**src/rtl/mips_mc_pkg.sv**
```systemverilog
// Shared encodings for the multicycle MIPS controller: FSM states, opcode and
// funct values, ALU control codes and datapath mux select codes.
// No logic or latency; constants only, so backpressure does not apply.
package mips_mc_pkg;

  // Encodings are visible on the State debug port, so they are pinned explicitly.
  typedef enum logic [3:0] {
    S_FETCH  = 4'd0,
    S_DECODE = 4'd1,
    S_MEMADR = 4'd2,
    S_MEMRD  = 4'd3,
    S_MEMWB  = 4'd4,
    S_MEMWR  = 4'd5,
    S_EXEC   = 4'd6,
    S_RWB    = 4'd7,
    S_BRANCH = 4'd8,
    S_JUMP   = 4'd9,
    S_ADDIEX = 4'd10,
    S_ADDIWB = 4'd11
  } state_e;

  // What the ALU is being used for in the current state.
  typedef enum logic [1:0] {
    ACLS_NONE,
    ACLS_ADD,
    ACLS_SUB,
    ACLS_FUNCT
  } alu_cls_e;

  localparam logic [5:0] OP_RTYPE = 6'b000000;
  localparam logic [5:0] OP_LW    = 6'b100011;
  localparam logic [5:0] OP_SW    = 6'b101011;
  localparam logic [5:0] OP_BEQ   = 6'b000100;
  localparam logic [5:0] OP_ADDI  = 6'b001000;
  localparam logic [5:0] OP_J     = 6'b000010;

  localparam logic [5:0] FN_ADD = 6'b100000;
  localparam logic [5:0] FN_SUB = 6'b100010;
  localparam logic [5:0] FN_AND = 6'b100100;
  localparam logic [5:0] FN_OR  = 6'b100101;
  localparam logic [5:0] FN_SLT = 6'b101010;

  localparam logic [3:0] ALU_AND = 4'b0000;
  localparam logic [3:0] ALU_OR  = 4'b0001;
  localparam logic [3:0] ALU_ADD = 4'b0010;
  localparam logic [3:0] ALU_SUB = 4'b0110;
  localparam logic [3:0] ALU_SLT = 4'b0111;

  localparam logic [1:0] SRCB_B   = 2'b00;
  localparam logic [1:0] SRCB_4   = 2'b01;
  localparam logic [1:0] SRCB_IMM = 2'b10;
  localparam logic [1:0] SRCB_BR  = 2'b11;

  localparam logic [1:0] PCSRC_ALU = 2'b00;
  localparam logic [1:0] PCSRC_OUT = 2'b01;
  localparam logic [1:0] PCSRC_JMP = 2'b10;

endpackage

```
**src/rtl/mc_alu_decoder.sv**
```systemverilog
// ALU control decode: maps the state's ALU usage class plus Funct to ALUCtr.
// Purely combinational, zero latency; no handshake, so no backpressure.
// Ports: cls_i (ALU usage class), funct_i (Instr[5:0]) -> alu_ctr_o, funct_bad_o.
module mc_alu_decoder
  import mips_mc_pkg::*;
(
  input  alu_cls_e   cls_i,
  input  logic [5:0] funct_i,
  output logic [3:0] alu_ctr_o,
  output logic       funct_bad_o
);

  logic [3:0] funct_alu;

  // funct_bad_o is valid whatever the class, so DECODE can use it directly.
  always_comb begin
    funct_alu   = ALU_ADD;
    funct_bad_o = 1'b0;
    case (funct_i)
      FN_ADD:  funct_alu = ALU_ADD;
      FN_SUB:  funct_alu = ALU_SUB;
      FN_AND:  funct_alu = ALU_AND;
      FN_OR:   funct_alu = ALU_OR;
      FN_SLT:  funct_alu = ALU_SLT;
      default: funct_bad_o = 1'b1;
    endcase
  end

  // States that do not use the ALU drive all-zero (the AND code).
  always_comb begin
    alu_ctr_o = ALU_AND;
    case (cls_i)
      ACLS_NONE:  alu_ctr_o = ALU_AND;
      ACLS_ADD:   alu_ctr_o = ALU_ADD;
      ACLS_SUB:   alu_ctr_o = ALU_SUB;
      ACLS_FUNCT: alu_ctr_o = funct_alu;
    endcase
  end

endmodule

```
**src/rtl/mips_multicycle_ctrl.sv**
```systemverilog
// Moore FSM sequencing the multicycle MIPS datapath (PC/IR/A/B/ALUOut/MDR).
// Latency: lw 5, sw/R/addi 4, beq/j 3 cycles, +1 per cycle of MemRdy=0.
// Backpressure: FETCH, MEMRD and MEMWR hold with requests asserted until MemRdy.
// Ports: Clk, Reset (async, active-low); Op/Funct from IR, Zero from ALU,
// MemRdy from memory; mux selects, write enables, Illegal pulse, State debug.
module mips_multicycle_ctrl
  import mips_mc_pkg::*;
#(
  parameter int STATE_W = 4
) (
  input  logic               Clk,
  input  logic               Reset,
  input  logic [5:0]         Op,
  input  logic [5:0]         Funct,
  input  logic               Zero,
  input  logic               MemRdy,
  output logic               PCWr,
  output logic               IorD,
  output logic               MemRd,
  output logic               MemWr,
  output logic               IRWr,
  output logic               RegDst,
  output logic               Mem2Reg,
  output logic               RegWr,
  output logic               ALUSrcA,
  output logic [1:0]         ALUSrcB,
  output logic [3:0]         ALUCtr,
  output logic [1:0]         PCSrc,
  output logic               Illegal,
  output logic [STATE_W-1:0] State
);

  state_e   state_q, state_d;
  logic     illegal_q, illegal_d;
  alu_cls_e alu_cls;
  logic     funct_bad;
  logic     pcwr_c, irwr_c, memrd_c, memwr_c, regwr_c;

  mc_alu_decoder u_alu_dec (
    .cls_i       (alu_cls),
    .funct_i     (Funct),
    .alu_ctr_o   (ALUCtr),
    .funct_bad_o (funct_bad)
  );

  always_comb begin
    state_d   = state_q;
    illegal_d = 1'b0;
    case (state_q)
      S_FETCH:  if (MemRdy) state_d = S_DECODE;
      S_DECODE: begin
        case (Op)
          OP_LW, OP_SW: state_d = S_MEMADR;
          OP_BEQ:       state_d = S_BRANCH;
          OP_J:         state_d = S_JUMP;
          OP_ADDI:      state_d = S_ADDIEX;
          OP_RTYPE: begin
            if (funct_bad) begin
              state_d   = S_FETCH;
              illegal_d = 1'b1;
            end else begin
              state_d = S_EXEC;
            end
          end
          default: begin
            state_d   = S_FETCH;
            illegal_d = 1'b1;
          end
        endcase
      end
      S_MEMADR: state_d = (Op == OP_SW) ? S_MEMWR : S_MEMRD;
      S_MEMRD:  if (MemRdy) state_d = S_MEMWB;
      S_MEMWR:  if (MemRdy) state_d = S_FETCH;
      S_EXEC:   state_d = S_RWB;
      S_ADDIEX: state_d = S_ADDIWB;
      default:  state_d = S_FETCH;  // write-backs, BRANCH, JUMP, unused codes
    endcase
  end

  always_ff @(posedge Clk or negedge Reset) begin
    if (!Reset) begin
      state_q   <= S_FETCH;
      illegal_q <= 1'b0;
    end else begin
      state_q   <= state_d;
      illegal_q <= illegal_d;
    end
  end

  // Outputs decode the registered state only, except the MemRdy gating in
  // FETCH and Zero in BRANCH.
  always_comb begin
    pcwr_c  = 1'b0;
    irwr_c  = 1'b0;
    memrd_c = 1'b0;
    memwr_c = 1'b0;
    regwr_c = 1'b0;
    IorD    = 1'b0;
    RegDst  = 1'b0;
    Mem2Reg = 1'b0;
    ALUSrcA = 1'b0;
    ALUSrcB = SRCB_B;
    PCSrc   = PCSRC_ALU;
    alu_cls = ACLS_NONE;
    case (state_q)
      S_FETCH: begin
        memrd_c = 1'b1;
        ALUSrcB = SRCB_4;
        alu_cls = ACLS_ADD;
        PCSrc   = PCSRC_ALU;
        // PC and IR only advance once the instruction word is actually back.
        irwr_c  = MemRdy;
        pcwr_c  = MemRdy;
      end
      S_DECODE: begin
        ALUSrcB = SRCB_BR;
        alu_cls = ACLS_ADD;
      end
      S_MEMADR, S_ADDIEX: begin
        ALUSrcA = 1'b1;
        ALUSrcB = SRCB_IMM;
        alu_cls = ACLS_ADD;
      end
      S_MEMRD: begin
        IorD    = 1'b1;
        memrd_c = 1'b1;
      end
      S_MEMWB: begin
        Mem2Reg = 1'b1;
        regwr_c = 1'b1;
      end
      S_MEMWR: begin
        IorD    = 1'b1;
        memwr_c = 1'b1;
      end
      S_EXEC: begin
        ALUSrcA = 1'b1;
        alu_cls = ACLS_FUNCT;
      end
      S_RWB: begin
        RegDst  = 1'b1;
        regwr_c = 1'b1;
      end
      S_BRANCH: begin
        ALUSrcA = 1'b1;
        alu_cls = ACLS_SUB;
        PCSrc   = PCSRC_OUT;
        pcwr_c  = Zero;
      end
      S_JUMP: begin
        PCSrc  = PCSRC_JMP;
        pcwr_c = 1'b1;
      end
      S_ADDIWB: regwr_c = 1'b1;
      default: ;
    endcase
  end

  // Enables are masked by Reset so an abandoned access cannot complete.
  assign PCWr    = Reset & pcwr_c;
  assign IRWr    = Reset & irwr_c;
  assign MemRd   = Reset & memrd_c;
  assign MemWr   = Reset & memwr_c;
  assign RegWr   = Reset & regwr_c;
  assign Illegal = illegal_q;
  assign State   = STATE_W'(state_q);

endmodule

```
**config.mk**
```make
export PLATFORM = ihp-sg13g2
export DESIGN_NAME = mips_multicycle_ctrl
export DESIGN_NICKNAME = d
export VERILOG_FILES = /design/src/rtl/mips_mc_pkg.sv /design/src/rtl/mc_alu_decoder.sv /design/src/rtl/mips_multicycle_ctrl.sv
export SDC_FILE = /design/constraint.sdc
export NUM_CORES = 1
export LEC_CHECK = 0
export ABC_CLOCK_PERIOD_IN_PS = 900
export BUFFER_PORTS_ARGS = -buffer_cell sg13g2_buf_4
export CORE_AREA = 20 20 83 86
export DETAILED_ROUTE_END_ITERATION = 10
export DIE_AREA = 0 0 103 106
export PLACE_DENSITY = 0.63
export SYNTH_ARGS = -nofsm -noshare
export SYNTH_HDL_FRONTEND = slang
export SYNTH_SLANG_ARGS = --single-unit
```
**constraint.sdc**
```tcl
create_clock -name Clk -period 0.9 [get_ports Clk]
set_clock_uncertainty 0.1 [all_clocks]
set_input_delay 0.045 -clock Clk [delete_from_list [all_inputs] [get_ports Clk]]
set_output_delay 0.045 -clock Clk [all_outputs]
set_load 0.01 [all_outputs]
```
**ihp-sg13g2_excerpts/config.mk**
```make
# From ihp-sg13g2/config.mk (excerpt)
# A value set with ?= is a default, which the design's own settings replace.
export DONT_USE_CELLS += \
sg13g2_lgcp_1 \
sg13g2_sighold \
sg13g2_slgcp_1 \
sg13g2_dfrbp_2
export MIN_ROUTING_LAYER    ?= Metal2
export MAX_ROUTING_LAYER    ?= Metal5
```
**ihp-sg13g2_excerpts/tech.lef**
```lef
# From ihp-sg13g2/lef/sg13g2_tech.lef (excerpt)
LAYER Metal1
  TYPE ROUTING ;
  DIRECTION HORIZONTAL ;
  PITCH 0.42 ;
  WIDTH 0.16 ;
END Metal1
LAYER Metal2
  TYPE ROUTING ;
  DIRECTION VERTICAL ;
  PITCH 0.48 ;
  WIDTH 0.20 ;
END Metal2
LAYER Metal3
  TYPE ROUTING ;
  DIRECTION HORIZONTAL ;
  PITCH 0.42 ;
  WIDTH 0.20 ;
END Metal3
LAYER Metal4
  TYPE ROUTING ;
  DIRECTION VERTICAL ;
  PITCH 0.48 ;
  WIDTH 0.20 ;
END Metal4
LAYER Metal5
  TYPE ROUTING ;
  DIRECTION HORIZONTAL ;
  PITCH 0.42 ;
  WIDTH 0.20 ;
END Metal5
# From ihp-sg13g2/lef/sg13g2_stdcell.lef (excerpt)
SITE CoreSite
  CLASS CORE ;
  SIZE 0.48 BY 3.78 ;
END CoreSite
```
**ihp-sg13g2_excerpts/setRC.tcl**
```tcl
# From ihp-sg13g2/setRC.tcl (excerpt)
# kohm/um and pF/um, for estimates until the routed wires are extracted.
set_layer_rc -layer Metal2 -resistance 2.53519E-03 -capacitance 1.69121E-04
set_layer_rc -layer Metal3 -resistance 1.54329E-03 -capacitance 1.82832E-04
set_layer_rc -layer Metal4 -resistance 6.31424E-04 -capacitance 1.66454E-04
set_layer_rc -layer Metal5 -resistance 6.84051E-04 -capacitance 8.57431E-05
set_wire_rc -signal -resistance 2.07259E-03 -capacitance 1.73072E-04
set_wire_rc -clock -resistance 2.48603E-03 -capacitance 1.44812E-04
```
**ihp-sg13g2_excerpts/cells.lib**
```liberty
/* An excerpt, not the whole library; the values are those that the flow read. Cells: for some kinds
   of gate, the type with the most total area after synthesis (run 1). Some cells of the worst setup
   path after synthesis (run 1) are included. Delay tables are given for some arcs of that path. Of
   an arc's conditions, only those that set its delay on the path are kept. Other cells, attributes
   and tables are omitted. */
/* ihp-sg13g2/lib/sg13g2_stdcell_typ_1p20V_25C.lib */
library (sg13g2_stdcell_typ_1p20V_25C) {
  delay_model : table_lookup;
  capacitive_load_unit (1,pf);
  leakage_power_unit : "1pW";
  time_unit : "1ns";
  voltage_unit : "1V";
  nom_temperature : 25;
  nom_voltage : 1.2;
  operating_conditions (sg13g2_stdcell_typ_1p20V_25C) {
    process : 1;
    temperature : 25;
    voltage : 1.2;
  }
  lu_table_template (TIMING_DELAY_7x7ds1) {
    variable_1 : input_net_transition;
    variable_2 : total_output_net_capacitance;
  }
  cell (sg13g2_a21oi_1) {
    area : 9.072;
    cell_leakage_power : 114.477;
    pin (Y) {
      direction : "output";
      function : "!((A1*A2)+B1)";
    }
    pin (A1) {
      direction : "input";
      capacitance : 0.00301392;
    }
    pin (A2) {
      direction : "input";
      capacitance : 0.00304949;
    }
    pin (B1) {
      direction : "input";
      capacitance : 0.00287829;
    }
  }
  cell (sg13g2_a221oi_1) {
    area : 14.5152;
    pin (Y) {
      direction : "output";
      function : "!((A1*A2)+(B1*B2)+C1)";
      timing () {
        related_pin : "C1";
        timing_sense : negative_unate;
        timing_type : combinational;
        when : "(!A1 * !A2 * B1 * !B2)";
        cell_fall (TIMING_DELAY_7x7ds1) {
          index_1 ("0.0186, 0.0966, 0.174, 0.3294, 0.6408, 1.263, 2.5074");
          index_2 ("0.001, 0.0234, 0.039, 0.0648, 0.108, 0.18, 0.3");
          values ( \
            "0.0251661, 0.0766591, 0.111326, 0.168722, 0.264718, 0.424709, 0.691215", \
            "0.0502462, 0.123242, 0.160686, 0.219104, 0.315089, 0.474931, 0.74202", \
            "0.0637931, 0.158347, 0.202122, 0.265656, 0.364101, 0.52419, 0.790467", \
            "0.0815354, 0.211204, 0.267073, 0.344023, 0.454387, 0.620766, 0.887927", \
            "0.104704, 0.288325, 0.364567, 0.465874, 0.603414, 0.796157, 1.0811", \
            "0.132301, 0.394867, 0.504128, 0.643297, 0.830224, 1.07615, 1.41609", \
            "0.161733, 0.529665, 0.689672, 0.893531, 1.15271, 1.49212, 1.93593" \
          );
        }
      }
    }
    pin (A1) {
      direction : "input";
      capacitance : 0.00296655;
    }
    pin (A2) {
      direction : "input";
      capacitance : 0.00300247;
    }
    pin (B1) {
      direction : "input";
      capacitance : 0.00292453;
    }
    pin (B2) {
      direction : "input";
      capacitance : 0.00302059;
    }
    pin (C1) {
      direction : "input";
      capacitance : 0.0028559;
    }
  }
  cell (sg13g2_dfrbpq_1) {
    area : 48.9888;
    cell_leakage_power : 510.516;
    pin (Q) {
      direction : "output";
      function : "IQ";
      timing () {
        related_pin : "CLK";
        timing_sense : non_unate;
        timing_type : rising_edge;
        cell_rise (TIMING_DELAY_7x7ds1) {
          index_1 ("0.0186, 0.0966, 0.174, 0.3294, 0.6408, 1.263, 2.5074");
          index_2 ("0.001, 0.0234, 0.039, 0.0648, 0.108, 0.18, 0.3");
          values ( \
            "0.156312, 0.221556, 0.264872, 0.336742, 0.456284, 0.655461, 0.98727", \
            "0.193883, 0.259702, 0.303134, 0.374646, 0.494267, 0.693571, 1.02603", \
            "0.219552, 0.28525, 0.328671, 0.400172, 0.519756, 0.718981, 1.05283", \
            "0.258003, 0.323679, 0.367198, 0.438686, 0.558207, 0.75734, 1.0894", \
            "0.313349, 0.378983, 0.422406, 0.494019, 0.613563, 0.812697, 1.14462", \
            "0.389671, 0.455303, 0.498808, 0.570266, 0.689911, 0.889149, 1.22102", \
            "0.492522, 0.55849, 0.601935, 0.673454, 0.793027, 0.992345, 1.32417" \
          );
        }
      }
    }
    pin (CLK) {
      direction : "input";
      capacitance : 0.00276968;
    }
    pin (D) {
      direction : "input";
      capacitance : 0.00141962;
    }
    pin (RESET_B) {
      direction : "input";
      capacitance : 0.00508666;
    }
    ff (IQ,IQN) {
      clear : "RESET_B'";
      clocked_on : "CLK";
      next_state : "D";
    }
  }
  cell (sg13g2_nor2_1) {
    area : 7.2576;
    cell_leakage_power : 82.9235;
    pin (Y) {
      direction : "output";
      function : "!(A+B)";
    }
    pin (A) {
      direction : "input";
      capacitance : 0.00304068;
    }
    pin (B) {
      direction : "input";
      capacitance : 0.00291906;
    }
  }
  cell (sg13g2_o21ai_1) {
    area : 9.072;
    cell_leakage_power : 126.64;
    pin (Y) {
      direction : "output";
      function : "!((A1+A2)*B1)";
    }
    pin (A1) {
      direction : "input";
      capacitance : 0.00337155;
    }
    pin (A2) {
      direction : "input";
      capacitance : 0.0033406;
    }
    pin (B1) {
      direction : "input";
      capacitance : 0.00320963;
    }
  }
}
```
======== Cells and area after synthesis (run 1), for the excerpt's cell types ========
cells by type
  cell              number  area (um2)
  dfrbpq_1          5       244.9
  nor2_1            14      101.6
  a21oi_1           10      90.7
  o21ai_1           9       81.6
  a221oi_1          3       43.5
  other types (24)  66      642.2
  all cells         107     1,204.6

======== Worst setup path after synthesis (run 1), arc by arc ========
OpenSTA, ideal clock, no wires.
launch
  kind .................................... register to register
  launch clock arrival .................... 0.0000 ns
arcs
  cell      timing arc  edges       input slew (ns)  output load (pF)  arc delay (ns)  output arrival (ns)
  dfrbpq_1  CLK->Q      rise->rise  0.0000           0.0244            0.2151          0.2151
  nor2b_2   B_N->Y      rise->rise  0.1070           0.0230            0.1852          0.4004
  nand4_1   B->Y        rise->fall  0.1182           0.0030            0.1190          0.5194
  a21oi_1   A2->Y       fall->rise  0.0822           0.0029            0.0896          0.6090
  a221oi_1  C1->Y       rise->fall  0.0586           0.0032            0.0440          0.6530
  o21ai_1   A2->Y       fall->rise  0.0825           0.0014            0.0856          0.7386
at the end point
  arrival ................................. 0.7386 ns
  required time ........................... 0.6710 ns
  setup slack ............................. -0.0676 ns

==> flow_summary.html, run 1 <==
<table>
<tr><th>Metric</th><th>Value</th></tr>
<tr><th colspan="2">STA</th></tr>
<tr><td>Max-slew violation count</td><td>0</td></tr>
<tr><td>Endpoints failing hold</td><td>0</td></tr>
<tr><td>Post-route clock period utilization</td><td>118%</td></tr>
<tr><td>Relative slew slack</td><td>90.7%</td></tr>
<tr><td>Total of endpoints with negative setup slack in the final report</td><td>19</td></tr>
<tr><td>Pin slew with the least headroom to its limit</td><td>0.233 ns</td></tr>
<tr><td>Clock period minus final worst setup slack</td><td>1.06 ns</td></tr>
<tr><td>Maximum operating frequency</td><td>941 MHz</td></tr>
<tr><td>Pins over their fanout limit</td><td>0</td></tr>
<tr><td>Unrepaired setup endpoints after global routing</td><td>true</td></tr>
<tr><td>Worst setup slack after layout</td><td>-0.162 ns</td></tr>
<tr><th colspan="2">Setup path</th></tr>
<tr><td>Critical Path Slowest Stage Cell</td><td>sg13g2_dfrbpq_2</td></tr>
<tr><td>WS Path Type</td><td>flop to output port</td></tr>
<tr><td>Critical path endpoint category</td><td>output port</td></tr>
<tr><td>Startpoint types</td><td>flop</td></tr>
<tr><td>Crit path cell chain</td><td>nor2b_2 &gt; buf_2 &gt; nand3_1 &gt; nor2_2 &gt; buf_8</td></tr>
<tr><td>Critical path data arrival time</td><td>0.92 ns</td></tr>
<tr><td>Peak fanout along the critical path</td><td>5</td></tr>
<tr><td>Data required time at the worst endpoint</td><td>0.75 ns</td></tr>
<tr><td>Largest stage delay on the critical path</td><td>0.22 ns</td></tr>
<tr><th colspan="2">Drt</th></tr>
<tr><td>DRC violation count after routing</td><td>0</td></tr>
<tr><td>Final routed wirelength across all metal layers</td><td>4450 µm</td></tr>
<tr><td>Pre-Repair DR Iteration Count</td><td>4</td></tr>
<tr><td>Per-cell routed wire length</td><td>22.4 µm</td></tr>
<tr><td>Initial drt markers</td><td>60</td></tr>
<tr><td>Vias</td><td>1,086</td></tr>
<tr><td>Count of nets left with antenna violations after detail routing</td><td>0</td></tr>
<tr><td>Via density per instance</td><td>5.48</td></tr>
<tr><th colspan="2">Floorplanning</th></tr>
<tr><td>Total Die Area</td><td>0.0109 mm²</td></tr>
<tr><td>Number of tapcells</td><td>0</td></tr>
<tr><td>Die W</td><td>103 µm</td></tr>
<tr><td>Die height</td><td>106 µm</td></tr>
<tr><td>Core Rows</td><td>16</td></tr>
<tr><td>Ports placed on the boundary</td><td>38</td></tr>
<tr><td>Initial core utilization</td><td>31.9%</td></tr>
<tr><td>Core Box Area</td><td>0.00377 mm²</td></tr>
<tr><th colspan="2">Finish</th></tr>
<tr><td>Number of nets in the finished design</td><td>215</td></tr>
<tr><td>Most used cells in the layout excluding fill and tap cells</td><td>sg13g2_buf_1, sg13g2_buf_4, sg13g2_buf_2, sg13g2_nor2_2, sg13g2_o21ai_1</td></tr>
<tr><td>Proportion of layout cells with a drive suffix above 1</td><td>45.5%</td></tr>
<tr><td>Antenna Diode Count</td><td>0</td></tr>
<tr><td>Number of filler cells placed in the layout</td><td>199</td></tr>
<tr><td>Fin area</td><td>0.00248 mm²</td></tr>
<tr><td>Commonest non-fill, non-tap cell in the layout</td><td>sg13g2_buf_1</td></tr>
<tr><td>Area Overhead vs Synth</td><td>106%</td></tr>
<tr><td>Final core utilization</td><td>65.6%</td></tr>
<tr><th colspan="2">Logic synthesis</th></tr>
<tr><td>Synth Area per Inst</td><td>11.3 µm²</td></tr>
<tr><td>Part of the Yosys area used for sequential elements</td><td>20.3%</td></tr>
<tr><td>Synthesized netlist net count</td><td>123</td></tr>
<tr><td>Post-synthesis instance total</td><td>107</td></tr>
<tr><td>Number of synthesis warnings</td><td>1</td></tr>
<tr><td>Total of flip-flops plus latches after synthesis</td><td>5</td></tr>
<tr><td>Distinct cells, synth</td><td>29</td></tr>
<tr><td>Cell area after synthesis</td><td>0.00120 mm²</td></tr>
<tr><th colspan="2">Global routing</th></tr>
<tr><td>Wire length of the first global-routing pass</td><td>6700 µm</td></tr>
<tr><td>Aggregate global-route resource usage</td><td>5.45%</td></tr>
<tr><td>Grt total ovfl</td><td>0</td></tr>
<tr><td>Number of global-route vias before repair</td><td>1,089</td></tr>
<tr><td>Maximum number of pins on one net before global-route repair</td><td>9</td></tr>
<tr><td>Antenna violations before repair</td><td>0</td></tr>
<tr><th colspan="2">Clocking</th></tr>
<tr><td>Clock buffers created by TritonCTS</td><td>3</td></tr>
<tr><td>H-tree levels</td><td>1</td></tr>
<tr><td>CTS tree</td><td>done</td></tr>
<tr><td>Number of hold-repair buffers added at the cts stage</td><td>0</td></tr>
<tr><td>Sinks on the clock net</td><td>5</td></tr>
<tr><td>Clock edge transition at the registers on the reported setup and hold paths</td><td>0.04 ns</td></tr>
<tr><td>Clock Tree Buf Depth</td><td>2</td></tr>
<tr><td>Worst-Skew Late Latency</td><td>0.15 ns</td></tr>
<tr><td>Clock root buffer master</td><td>sg13g2_buf_2</td></tr>
<tr><th colspan="2">Placed design</th></tr>
<tr><td>Gp weighted congestion</td><td>0.512</td></tr>
<tr><td>Number of port buffers</td><td>36</td></tr>
<tr><td>HPWL after detailed placement</td><td>3280 µm</td></tr>
<tr><td>Worst slack at placement</td><td>-0.0825 ns</td></tr>
<tr><td>DP Area</td><td>0.00200 mm²</td></tr>
<tr><th colspan="2">Outcome</th></tr>
<tr><td>Status</td><td>finished with violations</td></tr>
<tr><td>Failing checks</td><td>setup timing</td></tr>
<tr><th colspan="2">Power</th></tr>
<tr><td>Leakage dissipation</td><td>107 nW</td></tr>
<tr><td>Power density of the placed cells</td><td>946 mW/mm²</td></tr>
<tr><td>Peak supply drop</td><td>0.0115 V</td></tr>
<tr><th colspan="2">Flow run</th></tr>
<tr><td>Number of max-cap violations</td><td>0</td></tr>
<tr><th colspan="2">Worst hold path</th></tr>
<tr><td>Worst Hold Class</td><td>input pin to async pin</td></tr>
</table>
==> power breakdown <==
group	internal (mW)	total (mW)	switching [mW]
logic	0.956	1.73	0.772
clock network	0.0689	0.132	0.0634
registers	0.419	0.483	0.0632
total	1.44	2.34	0.898
==> flip-flops by register name (all words and copies together), names as in the netlist <==
signal,count
Illegal,1
State,4
==> critical path, delay by kind of cell, from the launching register on <==
kind,cells,cell delay [ns]
buffers and inverters,2,0.20
and+or+nand+nor,3,0.35
DFF,1,0.22
==> cell usage after synthesis <==
library cell / instances / share of area [%]
sg13g2_nor3_2: 1 / 1.4
sg13g2_nand4_1: 3 / 2.7
sg13g2_and4_1: 1 / 1.2
sg13g2_a21o_1: 3 / 3.2
sg13g2_buf_1: 2 / 1.2
sg13g2_a21oi_1: 10 / 7.5
sg13g2_nor2b_2: 3 / 3.2
sg13g2_nor2_1: 14 / 8.4
sg13g2_and2_1: 3 / 2.3
sg13g2_a221oi_1: 3 / 3.6
sg13g2_nand2_1: 7 / 4.2
sg13g2_buf_2: 4 / 3.0
sg13g2_tielo: 1 / 0.60
sg13g2_nor4_1: 3 / 2.7
sg13g2_or4_1: 1 / 1.2
sg13g2_xnor2_1: 1 / 1.2
sg13g2_o21ai_1: 9 / 6.8
sg13g2_nor3_1: 6 / 4.5
sg13g2_nand3_1: 4 / 3.0
sg13g2_nor2b_1: 2 / 1.5
sg13g2_inv_1: 6 / 2.7
sg13g2_nand2b_1: 5 / 3.8
sg13g2_a22oi_1: 3 / 2.7
sg13g2_or2_1: 1 / 0.75
sg13g2_nor2_2: 1 / 0.90
sg13g2_dfrbpq_1: 5 / 20
sg13g2_and3_1: 3 / 3.2
sg13g2_xor2_1: 1 / 1.2
sg13g2_nand3b_1: 1 / 1.1
==> per-layer routing <==
| metal | GRT usage, % | vias to the layer above | wire length (µm) |
|---|---|---|---|
| Metal4 | 0 | 0 | 284 |
| Metal3 | 7.74 | 48 | 1730 |
| Metal1 | - | 564 | - |
| Metal2 | 15.2 | 474 | 2430 |
| Metal5 | 0 | - | 0 |
==> logic make-up after synthesis <==
| family | share of synthesized area, % |
|---|---|
| xor gates and xnor gates | 2.41 |
| and+or+nand+nor | 45.9 |
| buffers and inverters | 6.93 |
| other | 0.602 |
| AOI/OAI and AO/OA | 23.8 |
| DFF | 20.3 |
==> final timing paths <==
path                                       from                    to  slack [ns]  cells past startpoint
min in group Clk                          Op[5]  State[3]$_DFFE_PN0P_        0.07                      4
hold reg to reg            State[2]$_DFFE_PN0P_  State[2]$_DFFE_PN0P_        0.35                      3
hold / removal                            Reset  State[0]$_DFFE_PN0P_       0.007                      1
setup reg to reg           State[1]$_DFFE_PN0P_  State[1]$_DFFE_PN0P_       -0.15                      6
max in group asynchronous                 Reset     Illegal$_DFF_PN0_        0.54                      2
setup / recovery           State[1]$_DFFE_PN0P_             ALUCtr[0]       -0.16                      5
==> cell type report <==
class / instances / area (µm²) / area share [%]
clock buffers: 3 / 27.2 / 1.10
clock inverters: 1 / 5.44 / 0.220
inverters: 6 / 41.7 / 1.68
multi-input cells: 89 / 971 / 39.2
flip-flops and latches: 5 / 252 / 10.2
tie cells: 1 / 7.26 / 0.293
repair buffers: 93 / 1170 / 47.3
==> what timing repair did <==
item,in CTS,in global routing
setup buffers,14,6
resized for setup,43,13
setup endpoints to repair,20,22
endpoints found under the hold margin,0,0
pin swaps,12,8
==> metrics by stage <==
stage	setup TNS [ns]	power [mW]	hold slack, ns	std cells
CTS	-1.60	2.23	0.00945	195
global route	-3.15	2.49	-0.00121	198
global placement	-0.428	1.71	0.156	177
finish	-1.95	2.34	0.00669	198
detailed placement	-0.583	1.73	0.159	177
floorplan	-0.00189	1.11	0.0420	107
No activity file was read; power rests on OpenSTA's default activity.
==> inputs of run 2 (changes only) <==
--- a/config.mk
+++ b/config.mk
@@ -10,7 +10,7 @@
 export CORE_AREA = 20 20 83 86
 export DETAILED_ROUTE_END_ITERATION = 10
 export DIE_AREA = 0 0 103 106
-export PLACE_DENSITY = 0.63
+export PLACE_DENSITY_LB_ADDON = 0.1
 export SYNTH_ARGS = -nofsm -noshare
 export SYNTH_HDL_FRONTEND = slang
 export SYNTH_SLANG_ARGS = --single-unit
==> flow_summary.html, run 2 (synthesis results as in run 1) <==
<table>
<tr><th>Metric</th><th>Value</th></tr>
<tr><th colspan="2">Setup path</th></tr>
<tr><td>FF-to-FF setup slack</td><td>-0.16 ns (about the same)</td></tr>
<tr><td>Crit Reg-Reg Endpoint</td><td>State[1]$_DFFE_PN0P_</td></tr>
<tr><td>Startpoint types</td><td>flop</td></tr>
<tr><td>Crit path launch</td><td>State[3]$_DFFE_PN0P_</td></tr>
<tr><td>WS Path Type</td><td>flop to output port</td></tr>
<tr><td>Beginning of the worst register-to-register path</td><td>State[0]$_DFFE_PN0P_</td></tr>
<tr><td>Sum of buffers and inverters on the critical path</td><td>3 (+1)</td></tr>
<tr><td>Critical path data arrival time</td><td>0.98 ns (+0.06 ns)</td></tr>
<tr><td>Cells on worst reg2reg path</td><td>7 (+1)</td></tr>
<tr><td>Peak fanout along the critical path</td><td>4 (-1)</td></tr>
<tr><td>Critical path endpoint category</td><td>output port</td></tr>
<tr><td>Crit path cell chain</td><td>buf_1 &gt; nor2_2 &gt; buf_2 &gt; nand2_2 &gt; o21ai_1 &gt; and2_1 &gt; buf_4</td></tr>
<tr><td>Kind of cell adding the most delay to the critical path</td><td>buffers and inverters</td></tr>
<tr><td>Critical Path Slowest Stage Cell</td><td>sg13g2_dfrbpq_2</td></tr>
<tr><td>Largest stage delay on the critical path</td><td>0.21 ns (about the same)</td></tr>
<tr><td>Data required time at the worst endpoint</td><td>0.75 ns (about the same)</td></tr>
<tr><th colspan="2">Placed design</th></tr>
<tr><td>Worst slack at placement</td><td>-0.108 ns (-0.0250 ns)</td></tr>
<tr><td>Gp weighted congestion</td><td>0.546 (+6.6%)</td></tr>
<tr><td>HPWL after detailed placement</td><td>3390 µm (+3.2%)</td></tr>
<tr><td>Number of port buffers</td><td>36 (unchanged)</td></tr>
<tr><th colspan="2">Drt</th></tr>
<tr><td>Final routed wirelength across all metal layers</td><td>4930 µm (+11%)</td></tr>
<tr><td>Per-cell routed wire length</td><td>23.6 µm (+5.1%)</td></tr>
<tr><td>Via density per instance</td><td>5.46 (-0.38%)</td></tr>
<tr><td>Count of nets left with antenna violations after detail routing</td><td>0 (unchanged)</td></tr>
<tr><td>DRC violation count after routing</td><td>0 (unchanged)</td></tr>
<tr><td>Pre-Repair DR Iteration Count</td><td>4 (unchanged)</td></tr>
<tr><td>Initial drt markers</td><td>88 (+47%)</td></tr>
<tr><td>Vias</td><td>1,142 (+5.2%)</td></tr>
<tr><th colspan="2">Clocking</th></tr>
<tr><td>Clock root buffer master</td><td>sg13g2_buf_2</td></tr>
<tr><td>CTS tree</td><td>done</td></tr>
<tr><td>Sinks on the clock net</td><td>5 (unchanged)</td></tr>
<tr><td>H-tree levels</td><td>1 (unchanged)</td></tr>
<tr><td>Clock buffers created by TritonCTS</td><td>3 (unchanged)</td></tr>
<tr><td>Clock Tree Buf Depth</td><td>2 (unchanged)</td></tr>
<tr><td>Clock edge transition at the registers on the reported setup and hold paths</td><td>0.04 ns (about the same)</td></tr>
<tr><td>Worst-Skew Late Latency</td><td>0.15 ns (about the same)</td></tr>
<tr><th colspan="2">Floorplanning</th></tr>
<tr><td>Initial core utilization</td><td>31.9% (unchanged)</td></tr>
<tr><td>Die W</td><td>103 µm (unchanged)</td></tr>
<tr><td>Number of tapcells</td><td>0 (unchanged)</td></tr>
<tr><td>Core Rows</td><td>16 (unchanged)</td></tr>
<tr><td>Core Box Area</td><td>0.00377 mm² (unchanged)</td></tr>
<tr><td>Total Die Area</td><td>0.0109 mm² (unchanged)</td></tr>
<tr><td>Ports placed on the boundary</td><td>38 (unchanged)</td></tr>
<tr><td>Die height</td><td>106 µm (unchanged)</td></tr>
<tr><th colspan="2">STA</th></tr>
<tr><td>Pins over their fanout limit</td><td>0 (unchanged)</td></tr>
<tr><td>Relative slew slack</td><td>90.8% (+0.13 points)</td></tr>
<tr><td>Post-route clock period utilization</td><td>125% (+6.5 points)</td></tr>
<tr><td>Total negative slack</td><td>-2.37 ns (-0.421 ns)</td></tr>
<tr><td>Hold slack final</td><td>0.0585 ns (+0.0518 ns)</td></tr>
<tr><td>Max-slew violation count</td><td>0 (unchanged)</td></tr>
<tr><td>Pin slew with the least headroom to its limit</td><td>0.230 ns (-0.00334 ns)</td></tr>
<tr><td>Endpoints failing hold</td><td>0 (unchanged)</td></tr>
<tr><td>Clock period minus final worst setup slack</td><td>1.12 ns (+0.0584 ns)</td></tr>
<tr><td>Unrepaired setup endpoints after global routing</td><td>true</td></tr>
<tr><td>Worst setup slack after layout</td><td>-0.221 ns (-0.0584 ns)</td></tr>
<tr><td>Maximum operating frequency</td><td>892 MHz (-5.2%)</td></tr>
<tr><td>Total of endpoints with negative setup slack in the final report</td><td>20 (+1)</td></tr>
<tr><th colspan="2">Finish</th></tr>
<tr><td>Number of nets in the finished design</td><td>226 (+5.1%)</td></tr>
<tr><td>Storage cell area</td><td>252 µm² (unchanged)</td></tr>
<tr><td>Flip-flop count of the largest register, all copies and words added</td><td>4 (unchanged)</td></tr>
<tr><td>Number of filler cells placed in the layout</td><td>186 (-6.5%)</td></tr>
<tr><td>Most used cells in the layout excluding fill and tap cells</td><td>sg13g2_buf_1, sg13g2_buf_4, sg13g2_buf_8, sg13g2_buf_2, sg13g2_o21ai_1</td></tr>
<tr><td>Commonest non-fill, non-tap cell in the layout</td><td>sg13g2_buf_1</td></tr>
<tr><td>Multi-input combinational cell area</td><td>982 µm² (+1.1%)</td></tr>
<tr><td>Area Overhead vs Synth</td><td>118%</td></tr>
<tr><td>Proportion of layout cells with a drive suffix above 1</td><td>46.4% (+0.96 points)</td></tr>
<tr><td>Antenna Diode Count</td><td>0 (unchanged)</td></tr>
<tr><th colspan="2">Power</th></tr>
<tr><td>Power density of the placed cells</td><td>1000 mW/mm² (+5.9%)</td></tr>
<tr><td>Peak supply drop</td><td>0.0109 V (-4.7%)</td></tr>
<tr><td>Leakage dissipation</td><td>101 nW (-5.3%)</td></tr>
<tr><th colspan="2">Global routing</th></tr>
<tr><td>Wire length of the first global-routing pass</td><td>7130 µm (+6.5%)</td></tr>
<tr><td>Number of global-route vias before repair</td><td>1,116 (+2.5%)</td></tr>
<tr><td>Grt total ovfl</td><td>0 (unchanged)</td></tr>
<tr><td>Antenna violations before repair</td><td>0 (unchanged)</td></tr>
<tr><td>Maximum number of pins on one net before global-route repair</td><td>9 (unchanged)</td></tr>
<tr><td>Aggregate global-route resource usage</td><td>5.93% (+0.48 points)</td></tr>
<tr><th colspan="2">Worst hold path</th></tr>
<tr><td>Worst Hold Class</td><td>input pin to flop</td></tr>
<tr><td>Launch instance of the worst min-delay path</td><td>Op[0]</td></tr>
<tr><td>Min-Delay Endpoint</td><td>State[3]$_DFFE_PN0P_</td></tr>
<tr><td>Hold depth</td><td>4</td></tr>
<tr><th colspan="2">Flow run</th></tr>
<tr><td>Number of max-cap violations</td><td>0 (unchanged)</td></tr>
<tr><th colspan="2">Outcome</th></tr>
<tr><td>Status</td><td>finished with violations</td></tr>
<tr><td>Failing checks</td><td>setup timing</td></tr>
</table>
run 2: repair_timing:
action / 4_1_cts / 5_1_grt
pin swaps: 15 / 10
setup buffers: 17 / 11
endpoints found under the hold margin: 0 / 1
resized for setup: 48 / 19
setup endpoints to repair: 21 / 21
hold buffers: 0 / 2
cloned: 0 / 0
run 2: worst max path at each step:
stage                                 endpoint  cells past startpoint
final                                    RegWr                      7
after global routing                     RegWr                      7
after CTS                            ALUCtr[0]                      5
after detailed placement  State[0]$_DFFE_PN0P_                      5
after global placement    State[0]$_DFFE_PN0P_                      5
after floorplan           State[0]$_DFFE_PN0P_                      5
run 2: per-layer routing:
metal | up-vias | GRT usage, % | wire [µm]
Metal1 | 587 | - | -
Metal2 | 526 | 16.0 | 2740
Metal3 | 29 | 8.66 | 2020
Metal4 | 0 | 0.276 | 161
Metal5 | - | 0 | 0
run 2: worst min-delay path: stages:
cell            delay, ns
sg13g2_buf_4         0.07
sg13g2_nor4_1        0.06
sg13g2_a22oi_1       0.07
sg13g2_nor2_1        0.04
run 2: metrics by stage:
step                std cells  instance area, µm²  power, mW  utilization [%]
floorplan                 107                1240       1.11                -
global placement          179                2020       1.77             53.5
detailed placement        179                2020       1.78             53.5
CTS                       198                2430       2.34             64.3
global route              209                2620       2.77             69.5
finish                    209                2620       2.63             69.5
run 2: final cells by class:
class | instances | area share [%]
timing repair buffer | 104 | 49.5
multi-input combinational | 89 | 37.4
sequential | 5 | 9.62
inverter | 6 | 1.94
clock buffer | 3 | 1.04
tie | 1 | 0.277
clock inverter | 1 | 0.208
run 2: report_power, final:
part / internal (mW) / total [mW] / switching, mW
Sequential: 0.420 / 0.481 / 0.0613
Combinational: 1.13 / 2.01 / 0.886
Clock: 0.0688 / 0.132 / 0.0629
==> inputs of run 3 (changes only) <==
--- a/config.mk
+++ b/config.mk
@@ -8,6 +8,7 @@
 export ABC_CLOCK_PERIOD_IN_PS = 900
 export BUFFER_PORTS_ARGS = -buffer_cell sg13g2_buf_4
 export CORE_AREA = 20 20 83 86
+export CTS_BUF_LIST = sg13g2_buf_16
 export DETAILED_ROUTE_END_ITERATION = 10
 export DIE_AREA = 0 0 103 106
 export PLACE_DENSITY_LB_ADDON = 0.1
==> flow_summary.html, run 3 (synthesis results as in run 1) <==
<table>
<tr><th>Metric</th><th>Value</th></tr>
<tr><th colspan="2">Outcome</th></tr>
<tr><td>Status</td><td>finished with violations</td></tr>
<tr><td>Failing checks</td><td>setup timing</td></tr>
<tr><th colspan="2">Finish</th></tr>
<tr><td>Final Instance Count excl. Fillers</td><td>207 (-0.96%)</td></tr>
<tr><td>Commonest non-fill, non-tap cell in the layout</td><td>sg13g2_buf_1</td></tr>
<tr><td>Number of nets in the finished design</td><td>224 (-0.88%)</td></tr>
<tr><td>Flip-flop count of the largest register, all copies and words added</td><td>4 (unchanged)</td></tr>
<tr><td>Number of filler cells placed in the layout</td><td>160 (-14%)</td></tr>
<tr><td>Area Overhead vs Synth</td><td>133%</td></tr>
<tr><td>Antenna Diode Count</td><td>0 (unchanged)</td></tr>
<tr><td>Proportion of layout cells with a drive suffix above 1</td><td>47.3% (+0.93 points)</td></tr>
<tr><td>Most used cells in the layout excluding fill and tap cells</td><td>sg13g2_buf_1, sg13g2_buf_4, sg13g2_buf_8, sg13g2_o21ai_1</td></tr>
<tr><td>Multi-input combinational cell area</td><td>978 µm² (-0.37%)</td></tr>
<tr><td>Storage cell area</td><td>252 µm² (unchanged)</td></tr>
<tr><th colspan="2">Drt</th></tr>
<tr><td>Routed wire length on Metal3</td><td>2060 µm (+1.5%)</td></tr>
<tr><td>Top layer used by detailed routing</td><td>Metal4</td></tr>
<tr><td>Final routed wirelength across all metal layers</td><td>5190 µm (+5.3%)</td></tr>
<tr><td>DRC violation count after routing</td><td>0 (unchanged)</td></tr>
<tr><td>Sum of Metal4 wire segment lengths after detailed routing</td><td>318 µm (+98%)</td></tr>
<tr><td>Per-cell routed wire length</td><td>25.1 µm (+6.3%)</td></tr>
<tr><td>Post-route Metal2 wirelength</td><td>2820 µm (+2.7%)</td></tr>
<tr><td>Initial drt markers</td><td>113 (+28%)</td></tr>
<tr><td>Via density per instance</td><td>5.59 (+2.4%)</td></tr>
<tr><td>Pre-Repair DR Iteration Count</td><td>4 (unchanged)</td></tr>
<tr><td>Count of nets left with antenna violations after detail routing</td><td>0 (unchanged)</td></tr>
<tr><td>Vias</td><td>1,158 (+1.4%)</td></tr>
<tr><th colspan="2">Global routing</th></tr>
<tr><td>Maximum number of pins on one net before global-route repair</td><td>9 (unchanged)</td></tr>
<tr><td>Wire length of the first global-routing pass</td><td>7260 µm (+1.9%)</td></tr>
<tr><td>Grt total ovfl</td><td>0 (unchanged)</td></tr>
<tr><td>Aggregate global-route resource usage</td><td>6.11% (+0.17 points)</td></tr>
<tr><td>Number of global-route vias before repair</td><td>1,140 (+2.2%)</td></tr>
<tr><td>Antenna violations before repair</td><td>0 (unchanged)</td></tr>
<tr><th colspan="2">STA</th></tr>
<tr><td>Post-route clock period utilization</td><td>128% (+3.8 points)</td></tr>
<tr><td>Total negative slack</td><td>-2.12 ns (+0.245 ns)</td></tr>
<tr><td>Pin slew with the least headroom to its limit</td><td>0.211 ns (-0.0186 ns)</td></tr>
<tr><td>Worst setup slack after layout</td><td>-0.255 ns (-0.0343 ns)</td></tr>
<tr><td>Max-slew violation count</td><td>0 (unchanged)</td></tr>
<tr><td>Unrepaired setup endpoints after global routing</td><td>true</td></tr>
<tr><td>Endpoints failing hold</td><td>0 (unchanged)</td></tr>
<tr><td>Maximum operating frequency</td><td>866 MHz (-3.0%)</td></tr>
<tr><td>Clock period minus final worst setup slack</td><td>1.16 ns (+0.0343 ns)</td></tr>
<tr><td>Total of endpoints with negative setup slack in the final report</td><td>19 (-5.0%)</td></tr>
<tr><td>Relative slew slack</td><td>91.6% (+0.74 points)</td></tr>
<tr><td>Pins over their fanout limit</td><td>0 (unchanged)</td></tr>
<tr><th colspan="2">Setup path</th></tr>
<tr><td>Crit path cell chain</td><td>nor2b_2 &gt; buf_8 &gt; nand4_1 &gt; a21oi_1 &gt; a221oi_1 &gt; o21ai_1</td></tr>
<tr><td>Largest stage delay on the critical path</td><td>0.21 ns (about the same)</td></tr>
<tr><td>Data required time at the worst endpoint</td><td>0.78 ns (+0.03 ns)</td></tr>
<tr><td>Peak fanout along the critical path</td><td>5 (+1)</td></tr>
<tr><td>Critical path endpoint category</td><td>flop</td></tr>
<tr><td>Sum of buffers and inverters on the critical path</td><td>1 (-2)</td></tr>
<tr><td>Startpoint types</td><td>flop</td></tr>
<tr><td>WS Path Type</td><td>flop to flop</td></tr>
<tr><td>Kind of cell adding the most delay to the critical path</td><td>compound AO/OA/AOI/OAI gates</td></tr>
<tr><td>Critical path data arrival time</td><td>1.03 ns (+0.05 ns)</td></tr>
<tr><td>Critical Path Slowest Stage Cell</td><td>sg13g2_dfrbpq_2</td></tr>
<tr><th colspan="2">Floorplanning</th></tr>
<tr><td>Die height</td><td>106 µm (unchanged)</td></tr>
<tr><td>Total Die Area</td><td>0.0109 mm² (unchanged)</td></tr>
<tr><td>Ports placed on the boundary</td><td>38 (unchanged)</td></tr>
<tr><td>Die W</td><td>103 µm (unchanged)</td></tr>
<tr><td>Core Rows</td><td>16 (unchanged)</td></tr>
<tr><td>Number of tapcells</td><td>0 (unchanged)</td></tr>
<tr><td>Core Box Area</td><td>0.00377 mm² (unchanged)</td></tr>
<tr><td>Initial core utilization</td><td>31.9% (unchanged)</td></tr>
<tr><th colspan="2">Clocking</th></tr>
<tr><td>Clock Tree Buf Depth</td><td>2 (unchanged)</td></tr>
<tr><td>CTS tree</td><td>done</td></tr>
<tr><td>Clock edge transition at the registers on the reported setup and hold paths</td><td>0.02 ns (-0.02 ns)</td></tr>
<tr><td>Number of hold-repair buffers added at the cts stage</td><td>0 (unchanged)</td></tr>
<tr><td>Sinks on the clock net</td><td>5 (unchanged)</td></tr>
<tr><td>H-tree levels</td><td>1 (unchanged)</td></tr>
<tr><td>Worst-Skew Late Latency</td><td>0.12 ns (-0.03 ns)</td></tr>
<tr><td>Clock root buffer master</td><td>sg13g2_buf_16</td></tr>
<tr><td>Clock buffers created by TritonCTS</td><td>3 (unchanged)</td></tr>
<tr><th colspan="2">Power</th></tr>
<tr><td>Peak supply drop</td><td>0.0115 V (+5.3%)</td></tr>
<tr><td>Leakage dissipation</td><td>98.7 nW (-2.2%)</td></tr>
<tr><td>Power density of the placed cells</td><td>1170 mW/mm² (+17%)</td></tr>
<tr><th colspan="2">Placed design</th></tr>
<tr><td>HPWL after detailed placement</td><td>3390 µm (unchanged)</td></tr>
<tr><td>Gp weighted congestion</td><td>0.546 (unchanged)</td></tr>
<tr><td>Number of port buffers</td><td>36 (unchanged)</td></tr>
<tr><td>Total instance count after detailed placement</td><td>179 (unchanged)</td></tr>
<tr><th colspan="2">Flow run</th></tr>
<tr><td>Number of max-cap violations</td><td>0 (unchanged)</td></tr>
<tr><th colspan="2">Worst hold path</th></tr>
<tr><td>Worst Hold Class</td><td>input pin to async pin</td></tr>
</table>
run 3: cell type report:
class | instances | area share [%]
Multi-Input combinational cell | 89 | 34.8
Clock inverter | 1 | 0.194
Sequential cell | 5 | 8.97
Tie cell | 1 | 0.258
Clock buffer | 3 | 4.84
Timing Repair Buffer | 102 | 49.1
Inverter | 6 | 1.87
run 3: through the flow:
step | hold slack (ns) | worst slack (ns) | area, µm² | utilization (%) | power (mW)
3_5_place_dp | 0.154 | -0.108 | 2020 | 53.5 | 1.78
4_1_cts | 0.0323 | -0.128 | 2590 | 68.6 | 2.88
3_3_place_gp | 0.156 | -0.113 | 2020 | 53.5 | 1.77
2_1_floorplan | 0.0420 | -0.00189 | 1240 | - | 1.11
6_report | 0.0331 | -0.255 | 2810 | 74.5 | 3.30
5_1_grt | 0.0341 | -0.328 | 2810 | 74.5 | 3.46
run 3: worst paths after layout:
path,cells after the start,slack [ns],end,start
max,6,-0.26,State[0]$_DFFE_PN0P_,State[0]$_DFFE_PN0P_
min,1,0.03,State[2]$_DFFE_PN0P_,Reset
max in group asynchronous,2,0.52,Illegal$_DFF_PN0_,Reset
min in group Clk,4,0.09,State[3]$_DFFE_PN0P_,Op[0]
min reg2reg,3,0.34,State[2]$_DFFE_PN0P_,State[2]$_DFFE_PN0P_
max reg2reg,6,-0.26,State[0]$_DFFE_PN0P_,State[0]$_DFFE_PN0P_
run 3: metal layers:
layer,global-route usage [%],vias up
Metal1,-,585
Metal2,16.5,529
Metal3,8.69,44
Metal4,0.506,0
Metal5,0,-
run 3: timing repair:
item / in CTS / in global routing
gates cloned: 0 / 0
pin swaps: 15 / 12
gates resized for setup: 51 / 23
setup buffers: 17 / 13
endpoints found under the hold margin: 0 / 0
setup endpoints to repair: 20 / 21
run 3: where the power goes:
group | switching (mW) | internal [mW] | total, mW
logic | 0.925 | 1.29 | 2.22
clock network | 0.104 | 0.487 | 0.591
registers | 0.0691 | 0.422 | 0.491
